`src/rtl/ps2_port.sv`:
```
// PS/2 device-to-host receiver: synchronize + glitch-filter the lines, deframe 11-bit frames, fold E0/F0 prefixes in keyboard mode.
// Latency: 2 sync + FILTER_LEN + 1 cycles from clock-line edge to strobe; outputs update the cycle after the stop-bit strobe. No backpressure.
module ps2_port #(
    parameter int FILTER_LEN     = 8,
    parameter int TIMEOUT_CYCLES = 262143
) (
    input  logic       clk,
    input  logic       rst_n,
    input  logic       enable_rcv,
    input  logic       kb_or_mouse,
    input  logic       ps2clk_ext,
    input  logic       ps2data_ext,
    output logic       kb_interrupt,
    output logic [7:0] scancode,
    output logic       released,
    output logic       extended
);
    localparam int FW = $clog2(FILTER_LEN + 1);
    localparam int TW = $clog2(TIMEOUT_CYCLES + 1);

    typedef enum logic [1:0] {IDLE, DATA, PARITY, STOP} state_t;

    logic          clk_s1_q, clk_s2_q, dat_s1_q, dat_s2_q;
    logic          filt_q, filt_d, filt_prev_q;
    logic [FW-1:0] fcnt_q, fcnt_d;
    logic          strobe;

    state_t        state_q, state_d;
    logic [2:0]    bitcnt_q, bitcnt_d;
    logic [7:0]    shift_q, shift_d;
    logic          par_q, par_d;
    logic [TW-1:0] tcnt_q, tcnt_d;
    logic          pend_ext_q, pend_ext_d, pend_rel_q, pend_rel_d;
    logic [7:0]    sc_q, sc_d;
    logic          rel_q, rel_d, ext_q, ext_d, irq_q, irq_d;

    // Filtered clock flips only after FILTER_LEN consecutive samples disagree with it.
    always_comb begin
        filt_d = filt_q;
        fcnt_d = '0;
        if (clk_s2_q != filt_q) begin
            if (fcnt_q == FW'(FILTER_LEN - 1)) begin
                filt_d = clk_s2_q;
            end else begin
                fcnt_d = fcnt_q + 1'b1;
            end
        end
    end

    assign strobe = filt_prev_q & ~filt_q;

    always_comb begin
        state_d    = state_q;
        bitcnt_d   = bitcnt_q;
        shift_d    = shift_q;
        par_d      = par_q;
        tcnt_d     = tcnt_q;
        pend_ext_d = pend_ext_q;
        pend_rel_d = pend_rel_q;
        sc_d       = sc_q;
        rel_d      = rel_q;
        ext_d      = ext_q;
        irq_d      = 1'b0;
        if (!enable_rcv) begin
            state_d = IDLE;
            tcnt_d  = '0;
        end else if (strobe) begin
            tcnt_d = '0;
            unique case (state_q)
                IDLE: begin
                    if (!dat_s2_q) begin
                        state_d  = DATA;
                        bitcnt_d = 3'd0;
                    end
                end
                DATA: begin
                    shift_d  = {dat_s2_q, shift_q[7:1]};
                    bitcnt_d = bitcnt_q + 3'd1;
                    if (bitcnt_q == 3'd7) begin
                        state_d = PARITY;
                    end
                end
                PARITY: begin
                    par_d   = dat_s2_q;
                    state_d = STOP;
                end
                STOP: begin
                    state_d = IDLE;
                    if (((^shift_q) ^ par_q) && dat_s2_q) begin
                        if (!kb_or_mouse && shift_q == 8'hE0) begin
                            pend_ext_d = 1'b1;
                        end else if (!kb_or_mouse && shift_q == 8'hF0) begin
                            pend_rel_d = 1'b1;
                        end else begin
                            sc_d       = shift_q;
                            ext_d      = pend_ext_q & ~kb_or_mouse;
                            rel_d      = pend_rel_q & ~kb_or_mouse;
                            irq_d      = 1'b1;
                            pend_ext_d = 1'b0;
                            pend_rel_d = 1'b0;
                        end
                    end else begin
                        pend_ext_d = 1'b0;
                        pend_rel_d = 1'b0;
                    end
                end
                default: state_d = IDLE;
            endcase
        end else if (state_q != IDLE) begin
            if (tcnt_q == TW'(TIMEOUT_CYCLES)) begin
                state_d    = IDLE;
                tcnt_d     = '0;
                pend_ext_d = 1'b0;
                pend_rel_d = 1'b0;
            end else begin
                tcnt_d = tcnt_q + 1'b1;
            end
        end
        if (kb_or_mouse) begin
            pend_ext_d = 1'b0;
            pend_rel_d = 1'b0;
        end
    end

    always_ff @(posedge clk) begin
        if (!rst_n) begin
            clk_s1_q    <= 1'b1;
            clk_s2_q    <= 1'b1;
            dat_s1_q    <= 1'b1;
            dat_s2_q    <= 1'b1;
            filt_q      <= 1'b1;
            filt_prev_q <= 1'b1;
            fcnt_q      <= '0;
            state_q     <= IDLE;
            bitcnt_q    <= 3'd0;
            shift_q     <= 8'h00;
            par_q       <= 1'b0;
            tcnt_q      <= '0;
            pend_ext_q  <= 1'b0;
            pend_rel_q  <= 1'b0;
            sc_q        <= 8'h00;
            rel_q       <= 1'b0;
            ext_q       <= 1'b0;
            irq_q       <= 1'b0;
        end else begin
            clk_s1_q    <= ps2clk_ext;
            clk_s2_q    <= clk_s1_q;
            dat_s1_q    <= ps2data_ext;
            dat_s2_q    <= dat_s1_q;
            filt_q      <= filt_d;
            filt_prev_q <= filt_q;
            fcnt_q      <= fcnt_d;
            state_q     <= state_d;
            bitcnt_q    <= bitcnt_d;
            shift_q     <= shift_d;
            par_q       <= par_d;
            tcnt_q      <= tcnt_d;
            pend_ext_q  <= pend_ext_d;
            pend_rel_q  <= pend_rel_d;
            sc_q        <= sc_d;
            rel_q       <= rel_d;
            ext_q       <= ext_d;
            irq_q       <= irq_d;
        end
    end

    assign kb_interrupt = irq_q;
    assign scancode     = sc_q;
    assign released     = rel_q;
    assign extended     = ext_q;
endmodule

```
`config.mk`:
```
export PLATFORM = ihp-sg13g2
export DESIGN_NAME = ps2_port
export DESIGN_NICKNAME = d
export VERILOG_FILES = /design/src/rtl/ps2_port.sv
export SDC_FILE = /design/constraint.sdc
export NUM_CORES = 1
export LEC_CHECK = 0
export ABC_CLOCK_PERIOD_IN_PS = 3900
export BUFFER_PORTS_ARGS = -buffer_cell sg13g2_buf_2
export CORE_ASPECT_RATIO = 1.75
export CORE_UTILIZATION = 40
export DETAILED_ROUTE_END_ITERATION = 12
export HOLD_SLACK_MARGIN = 0.03
export SLEW_MARGIN = 10
export SYNTH_ARGS = -nofsm -noshare
export SYNTH_HDL_FRONTEND = slang
export SYNTH_SLANG_ARGS = --single-unit
export TNS_END_PERCENT = 30
```
`constraint.sdc`:
```
create_clock -name clk -period 3.9 [get_ports clk]
set_input_delay 0.39 -clock clk [delete_from_list [all_inputs] [get_ports clk]]
set_output_delay 0.39 -clock clk [all_outputs]
set_load 0.01 [all_outputs]
```
# After elaboration in Yosys (flattened, before gate mapping)
# Index checks and enable logic that the tools add are counted.
# W data, S select, Z words.
# word_totals
out_inout_bits	11
ff_bits	55
# classes
n_bitwise	14
addsub	3
n_reduce_logical	23
eq_ne	15
muxes	22
# op_table
operator	n
$add A18 B1 Y18 const B	1
$eq A18 B18 Y1 const B	1
$mux W18	1
$eq A8 B8 Y1 const B	2
$mux W1	13
$mux W2	5
$not A1 Y1	10
$reduce_and A5 Y1	2
$ne A3 B3 Y1 const B	3
$pmux W2 S4	1
$reduce_and A4 Y1	2
$reduce_bool A2 Y1	4
$reduce_xor A8 Y1	1
$pmux W3 S2	1
$reduce_and A3 Y1	2
$reduce_and A6 Y1	1
$reduce_or A3 Y1	2
$reduce_or A6 Y1	1
$add A4 B1 Y4 const B	1
$eq A2 B2 Y1 const B	2
$eq A4 B3 Y1 const B	1
$ne A4 B4 Y1 const B	1
$reduce_and A2 Y1	2
$add A3 B1 Y3 const B	1
12 further kinds	16

# Depth between registers and ports, before layout
# Gate-level depths: netlist of run 1.
# depth
depth_word	7
mapped_depth	8
ltp_nobuf	6

# Worst setup path before layout of run 1
# Ideal clock, no wire load.
# synth_path
path_kind	register to register
startpoint	reg state_q[0]
endpoint	reg tcnt_q[17]
t_required_ps	3774
setup_time_ps	126
stages_incl_launch_ff	8
t_arrival_ps	1108
setup_slack_ps	2667
path_cell_list	dfrbpq_1 buf_16 nor2_2 nor3_2 and4_2 nand4_1 or3_1 a21oi_1
# synth_via
elab_chain_len	1
# synth_rtl
item	line_no	text
from (decl)	28	state_t state_q, state_d;
from (signal assigned)	153	state_q <= state_d;
$reduce_bool A2 Y1	109	end else if (state_q != IDLE) begin
to (signal assigned)	157	tcnt_q <= tcnt_d;
to (decl)	32	logic [TW-1:0] tcnt_q, tcnt_d;
# No other way between the ends.
# A chain may end at the register's enable or synchronous reset.

# Worst setup path after layout of run 1
# layout_path
startpoint	reg state_q[1]
endpoint	reg pend_ext_q
# layout_via
elab_chain_len	3
word_cells_on_any_way	5
cone_classes	2 x eq/ne; 3 x reduce/logical
# layout_rtl
item	line_no	text
$eq A2 B2 Y1 / $reduce_bool A2 Y1 (equally long branches)	69, 109	
$ne A2 B1 Y1 (no line) / $reduce_bool A2 Y1 (equally long branches)	--	
$reduce_and A5 Y1 (no line) *	--	
to (signal assigned)	158	pend_ext_q <= pend_ext_d;
to (decl)	33	logic pend_ext_q, pend_ext_d, pend_rel_q, pend_rel_d;
# Every way passes the cells marked *; elsewhere a longest branch is shown, timed or not.

==> results of run 1 <==
[layout by cell type (no fill, tap or decap), types with 2 or more instances in the layout]
cell and instances:
a21oi_1 15, a22oi_1 4, and2_1 5, and3_1 2, and4_1 2, buf_1 14, buf_2 16, buf_8 9
dfrbpq_1 55, inv_1 8, mux2_1 2, nand2_1 32, nand2_2 2, nand2b_1 7, nand3_1 18, nand4_1 9
nor2_1 32, nor2b_1 4, nor3_1 5, o21ai_1 27, tiehi 55, xnor2_1 13, xor2_1 16
[cell families (layout without fill, tap and decap cells)]
kind of cell,Yosys count,after routing,share of synthesized area [%]
AO/OA/AOI/OAI,47,47,8.993
XOR/XNOR,29,29,8.660
buffers and inverters,19,47,3.770
flip-flops,55,55,55.43
multiplexers,2,2,0.7466
other,1,55,0.1493
AND/OR/NAND/NOR,125,125,22.25
[layout make-up]
| type | count | area, um^2 |
|---|---|---|
| clock buffer | 9 | 212.3 |
| clock inverter | 1 | 5.443 |
| fill | 748 | 6356 |
| timing repair buffer | 30 | 246.8 |
| tie | 55 | 399.2 |
| multi-input combinational | 203 | 1976 |
| sequential | 55 | 2694 |
| inverter | 7 | 38.10 |
[report_power, final]
part           switching [uW]  internal (uW)
combinational            13.7           4.35
sequential              0.919            759
clock                     128            171
[registers in the layout, indices dropped and copies added (netlist names)]
register and flops:
tcnt_q 18, pend_ext_q 1, state_q 2, clk_s2_q 1, filt_prev_q 1, fcnt_q 4
pend_rel_q 1, scancode 8, dat_s1_q 1, released 1, dat_s2_q 1, clk_s1_q 1
shift_q 8, kb_interrupt 1, filt_q 1, extended 1, bitcnt_q 3, par_q 1
[worst paths after layout]
check	startpoint	cells past startpoint	to	slack, ps
setup / recovery	state_q[1]	7	pend_ext_q	2420
hold / removal	dat_s1_q	1	dat_s2_q	270
setup reg to reg	state_q[1]	7	pend_ext_q	2420
hold reg to reg	dat_s1_q	1	dat_s2_q	270
[layer usage]
metal / wire length [um] / up-vias / part of all wire, %
Metal1: - / 1089 / -
Metal2: 4550 / 806 / 66
Metal3: 2236 / 12 / 32
Metal4: 93 / 0 / 1.4
Metal5: 0 / - / 0
[per-stage QoR]
stage	utilization [%]	area, um^2
detailed placement	44.89	5354
global placement	44.89	5354
global route	46.71	5572
floorplan	-	5253
finish	46.71	5572
CTS	46.71	5572
==> flow_metrics.py, run 1 <==
metrics = {
    "floorplanning": {
        "die_h_um": 180.8,
        "die_x_um": 118.3,
        "core.rowCount": 38,
        "fp.coreArea_um2": 11930,
        "boundaryPins": 17,
        "die_area_um2": 21400,
        "taps": 0,
        "start_util_pct": 40.75,
    },
    "synthesis": {
        "synthTopCellsByArea": "dfrbpq_1, o21ai_1, nand2_1, nor2_1, xor2_1",
        "synth_ff_type": "dfrbpq_1",
        "synth_top_area_share_pct": 55.43,
        "yosysMostFrequentCell": "dfrbpq_1",
        "synth_common_cells": "dfrbpq_1, nand2_1, nor2_1",
        "synth_warnings": 1,
        "netlist_area_um2": 4861,
        "yosysTopAreaCell": "dfrbpq_1",
        "synth_area_per_cell_um2": 17.48,
        "syn-instance-count": 278,
        "ys_seq_area_share_pct": 55.43,
        "synth-seq-cells": 55,
        "ys_types": 32,
    },
    "min_path": {
        "hp-class": "reg2reg",
    },
    "global_route": {
        "grtUsagemetal3_pct": 5.891,
        "use_metal2_pct": 14.92,
        "grt_max_degree": 9,
        "grt-ovfl-total": 0,
        "grt_pass1_wl_um": 11810,
        "use_metal4_pct": 0,
        "busiest_layer": "Metal2",
        "grt_pass1_vias": 1986,
        "grt_use_total_pct": 4.942,
        "antenna_found_initial": 0,
    },
    "timing": {
        "setup_tns_ps": 0,
        "fin_hold_ws_ps": 269.9,
        "drv_slew": 0,
        "fin_crit_sh_pct": 38.08,
        "layout_setup_ws_ps": 2415,
        "period_needed_ps": 1485,
        "slew_headroom_pct": 92.51,
        "fin_skew_ps": 2.672,
        "worstMarginPinSlew_ps": 187.8,
        "drv_fanout": 0,
        "max_freq_mhz": 673.4,
        "final_hold_viol_count": 0,
        "setup_viol_count_final": 0,
        "rsz0062_at_grt": "no",
    },
    "power": {
        "leakage_uw": 0.4089,
        "powerDensity_nw_per_um2": 193.3,
        "peakVddDrop_v": 0.0009580,
        "total_power_uw": 1077,
    },
    "clock_tree": {
        "root_buffer": "buf_8",
        "post-cts-setup-buffers": 0,
        "cts_buffer_depth": 2,
        "clk_latency_ps": 170,
        "clk_pin_slew_ps": 30,
        "cts_tree": "built",
        "cts_resized": 0,
        "htree_levels": 3,
        "cts_buffers": 9,
        "cts_hold_buffers": 0,
        "clkSinkCount": 55,
    },
    "finish": {
        "synthToLayoutAreaGrowth_pct": 14.63,
        "layout-drive-gt1-share_pct": 8.611,
        "diodes": 0,
        "layout.nets": 367,
        "stdcell_count": 360,
    },
    "placement": {
        "port_buffers": 16,
        "dp_hpwl_um": 5375,
        "dpl.cell_count": 350,
        "place.gp.congestion": 0.4477,
        "place_ws_ps": 2334,
    },
    "critical_path": {
        "max_stage_delay_ps": 290,
        "cp_num_buf_inv": 1,
        "crit_family": "simple AND/OR/NAND/NOR gates",
        "crit_slowest_cell": "and4_2",
        "worst-endpoint-arrival_ps": 1530,
        "path_cells": "nor2_2 -> nor3_2 -> and4_2 -> buf_1 -> a21o_1 -> nand4_1 -> o21ai_1",
        "start_kind": "register",
        "worstPathMaxFanout": 8,
        "cp.required_ps": 3940,
        "crit_type": "reg2reg",
        "cp-end-kind": "register",
    },
    "detailed_routing": {
        "via_per_inst": 5.297,
        "routed_wl_um": 6881,
        "detail_route.wl_per_cell_um": 19.11,
        "ant_nets": 0,
        "drt-initial-drc-count": 94,
        "detailroute.via_count": 1907,
        "firstDrtPassIters": 4,
        "drc": 0,
    },
    "run": {
        "drv_cap": 0,
    },
    "run_status": {
        "status": "finished, final reports clean",
    },
}
No activity file was read; power rests on OpenSTA's default activity.
==> run 2, diff against run 1 <==
--- a/config.mk
+++ b/config.mk
@@ -5,7 +5,7 @@
 export SDC_FILE = /design/constraint.sdc
 export NUM_CORES = 1
 export LEC_CHECK = 0
-export ABC_CLOCK_PERIOD_IN_PS = 3900
+export ABC_CLOCK_PERIOD_IN_PS = 1500
 export BUFFER_PORTS_ARGS = -buffer_cell sg13g2_buf_2
 export CORE_ASPECT_RATIO = 1.75
 export CORE_UTILIZATION = 40
==> constraint.sdc (replaced) <==
create_clock -name clk -period 1.5 [get_ports clk]
set_input_delay 0.15 -clock clk [delete_from_list [all_inputs] [get_ports clk]]
set_output_delay 0.15 -clock clk [all_outputs]
set_load 0.01 [all_outputs]
==> run 2 against run 1 <==
  * Global-route usage about the same
  * Worst setup slack worse by 2300 ps
  * Sequential power rose to 2.6 times the previous value
  * Design area up 0.29%
  * Via count is 2.1% higher
  * Clock power increased to 2.6 times the previous value
  * Clock skew about the same
  * Non-clock buffer count grew 2
  * Routed wire length rose by 4.2%
  * Sequential share of layout area fell by 0.14 points
  * Flip-flop and latch count stayed put
  * Hold slack worse by 140 ps
  * Highest routed layer unchanged
==> flow_metrics.py, run 2 (synthesis gave the netlist of run 1 again) <==
metrics = {
    "run_status": {
        "status": "finished, final reports clean",
    },
    "clock_tree": {
        "cts_buffers": 9,
        "cts_resized": 0,
        "cts_buffer_depth": 2,
        "clkSinkCount": 55,
        "cts_tree": "built",
        "cts_hold_buffers": 0,
        "htree_levels": 3,
        "post-cts-setup-buffers": 0,
        "root_buffer": "buf_8",
        "clk_pin_slew_ps": 30,
        "clk_latency_ps": 170,
    },
    "finish": {
        "diodes": 0,
        "synthToLayoutAreaGrowth_pct": 14.97,
        "top_register": "tcnt_q",
        "layout.nets": 369,
        "stdcell_count": 362,
        "largest_reg_flops": 18,
        "final_cell_mix": "dfrbpq_1, tiehi, nand2_1, nor2_1, o21ai_1",
        "fin_area_um2": 5588,
        "layout-drive-gt1-share_pct": 8.840,
    },
    "timing": {
        "drv_slew": 0,
        "setup_tns_ps": 0,
        "drv_fanout": 0,
        "fin_crit_sh_pct": 89.30,
        "fin_skew_ps": 2.972,
        "period_needed_ps": 1340,
        "worstMarginPinSlew_ps": 201.5,
        "rsz0062_at_grt": "no",
        "max_freq_mhz": 746.5,
        "layout_setup_ws_ps": 160.5,
        "final_hold_viol_count": 0,
        "slew_headroom_pct": 91.96,
        "setup_viol_count_final": 0,
    },
    "detailed_routing": {
        "via_per_inst": 5.378,
        "drc": 0,
        "routed_wl_um": 7168,
        "detail_route.wl_per_cell_um": 19.80,
        "firstDrtPassIters": 4,
        "ant_nets": 0,
        "detailroute.via_count": 1947,
        "drt-initial-drc-count": 101,
    },
    "global_route": {
        "grt_pass1_wl_um": 11790,
        "antenna_found_initial": 0,
        "grt-ovfl-total": 0,
        "grt_use_total_pct": 4.956,
        "grt_max_degree": 9,
        "grt_pass1_vias": 1952,
    },
    "critical_path": {
        "r2r_cells": 7,
        "cp_common_cell": "nand4_1",
        "worstPathMaxFanout": 8,
        "cp.required_ps": 1540,
        "cp_num_buf_inv": 1,
        "path_cells": "nor4_1 -> nand4_1 -> nand4_1 -> mux2_1 -> buf_1 -> nand3_1 -> o21ai_1",
        "worst-endpoint-arrival_ps": 1380,
        "start_kind": "register",
        "cp.depth": 7,
        "crit_family": "simple AND/OR/NAND/NOR gates",
        "crit_slowest_cell": "dfrbpq_1",
        "max_stage_delay_ps": 210,
        "crit_type": "reg2reg",
        "cp-end-kind": "register",
    },
    "power": {
        "peakVddDrop_v": 0.004038,
        "power_frac_seq_pct": 70.4,
        "total_power_uw": 2804,
        "p_sw_share_pct": 13.45,
        "leakage_uw": 0.4108,
        "p_int_uw": 2427,
        "powerDensity_nw_per_um2": 501.8,
        "pwr-share-clk_pct": 27.9,
        "p_switching_uw": 377.3,
        "combPwrFrac_pct": 1.7,
    },
    "placement": {
        "place_ws_ps": 166.2,
        "place.gp.congestion": 0.4462,
        "port_buffers": 16,
        "dp_hpwl_um": 5578,
        "placed_area_um2": 5371,
        "dpl.cell_count": 352,
    },
    "run": {
        "drv_cap": 0,
    },
    "floorplanning": {
        "boundaryPins": 17,
        "taps": 0,
        "die_h_um": 180.8,
        "die_area_um2": 21400,
        "start_util_pct": 40.75,
        "fp.coreArea_um2": 11930,
        "core.rowCount": 38,
        "die_x_um": 118.3,
    },
    "min_path": {
        "min_path_cells": 2,
        "hp-class": "in2reg",
    },
}
[run 2: per-stage QoR]
step	hold slack, ps	util [%]
after floorplan	246.8	-
after global placement	254.5	45.03
after detailed placement	260.5	45.03
after CTS	121.0	46.85
after global routing	118.0	46.85
final	129.8	46.85
[run 2: layout make-up]
class                   instances  area (um^2)
clock buffers                   9        212.3
clock inverters                 1        5.443
fillers                       738         6340
inverters                       7        38.10
multi-input cells             203         1976
flip-flops and latches         55         2694
tie cells                      55        399.2
repair buffers                 32        263.1
[run 2: worst paths after layout]
kind                  to   startpoint  slack [ps]
min             dat_s1_q  ps2data_ext         130
min reg2reg     clk_s2_q     clk_s1_q         270
max reg2reg  scancode[6]   shift_q[1]         160
max          scancode[6]   shift_q[1]         160
[run 2: layer usage]
layer	vias up	global-route usage [%]	routed length (um)
Metal2	820	15.38	4707
Metal4	0	0	187
Metal3	28	5.590	2273
Metal5	-	0	0
Metal1	1099	-	-
[run 2: power groups by stage]
stage	clock network (uW)	logic, uW	registers [uW]
2_1_floorplan	0	33.0	1990
3_3_place_gp	0	45.7	1990
3_5_place_dp	0	45.6	1990
4_1_cts	805	45.6	1970
5_1_grt	857	54.0	1970
6_report	783	47.1	1970
[run 2: worst reg2reg max path, stage by stage, from the launching register on]
cell and delay, ps:
dfrbpq_1 210, nor4_1 160, nand4_1 210, nand4_1 90, mux2_1 180, buf_1 180, nand3_1 110, o21ai_1 60
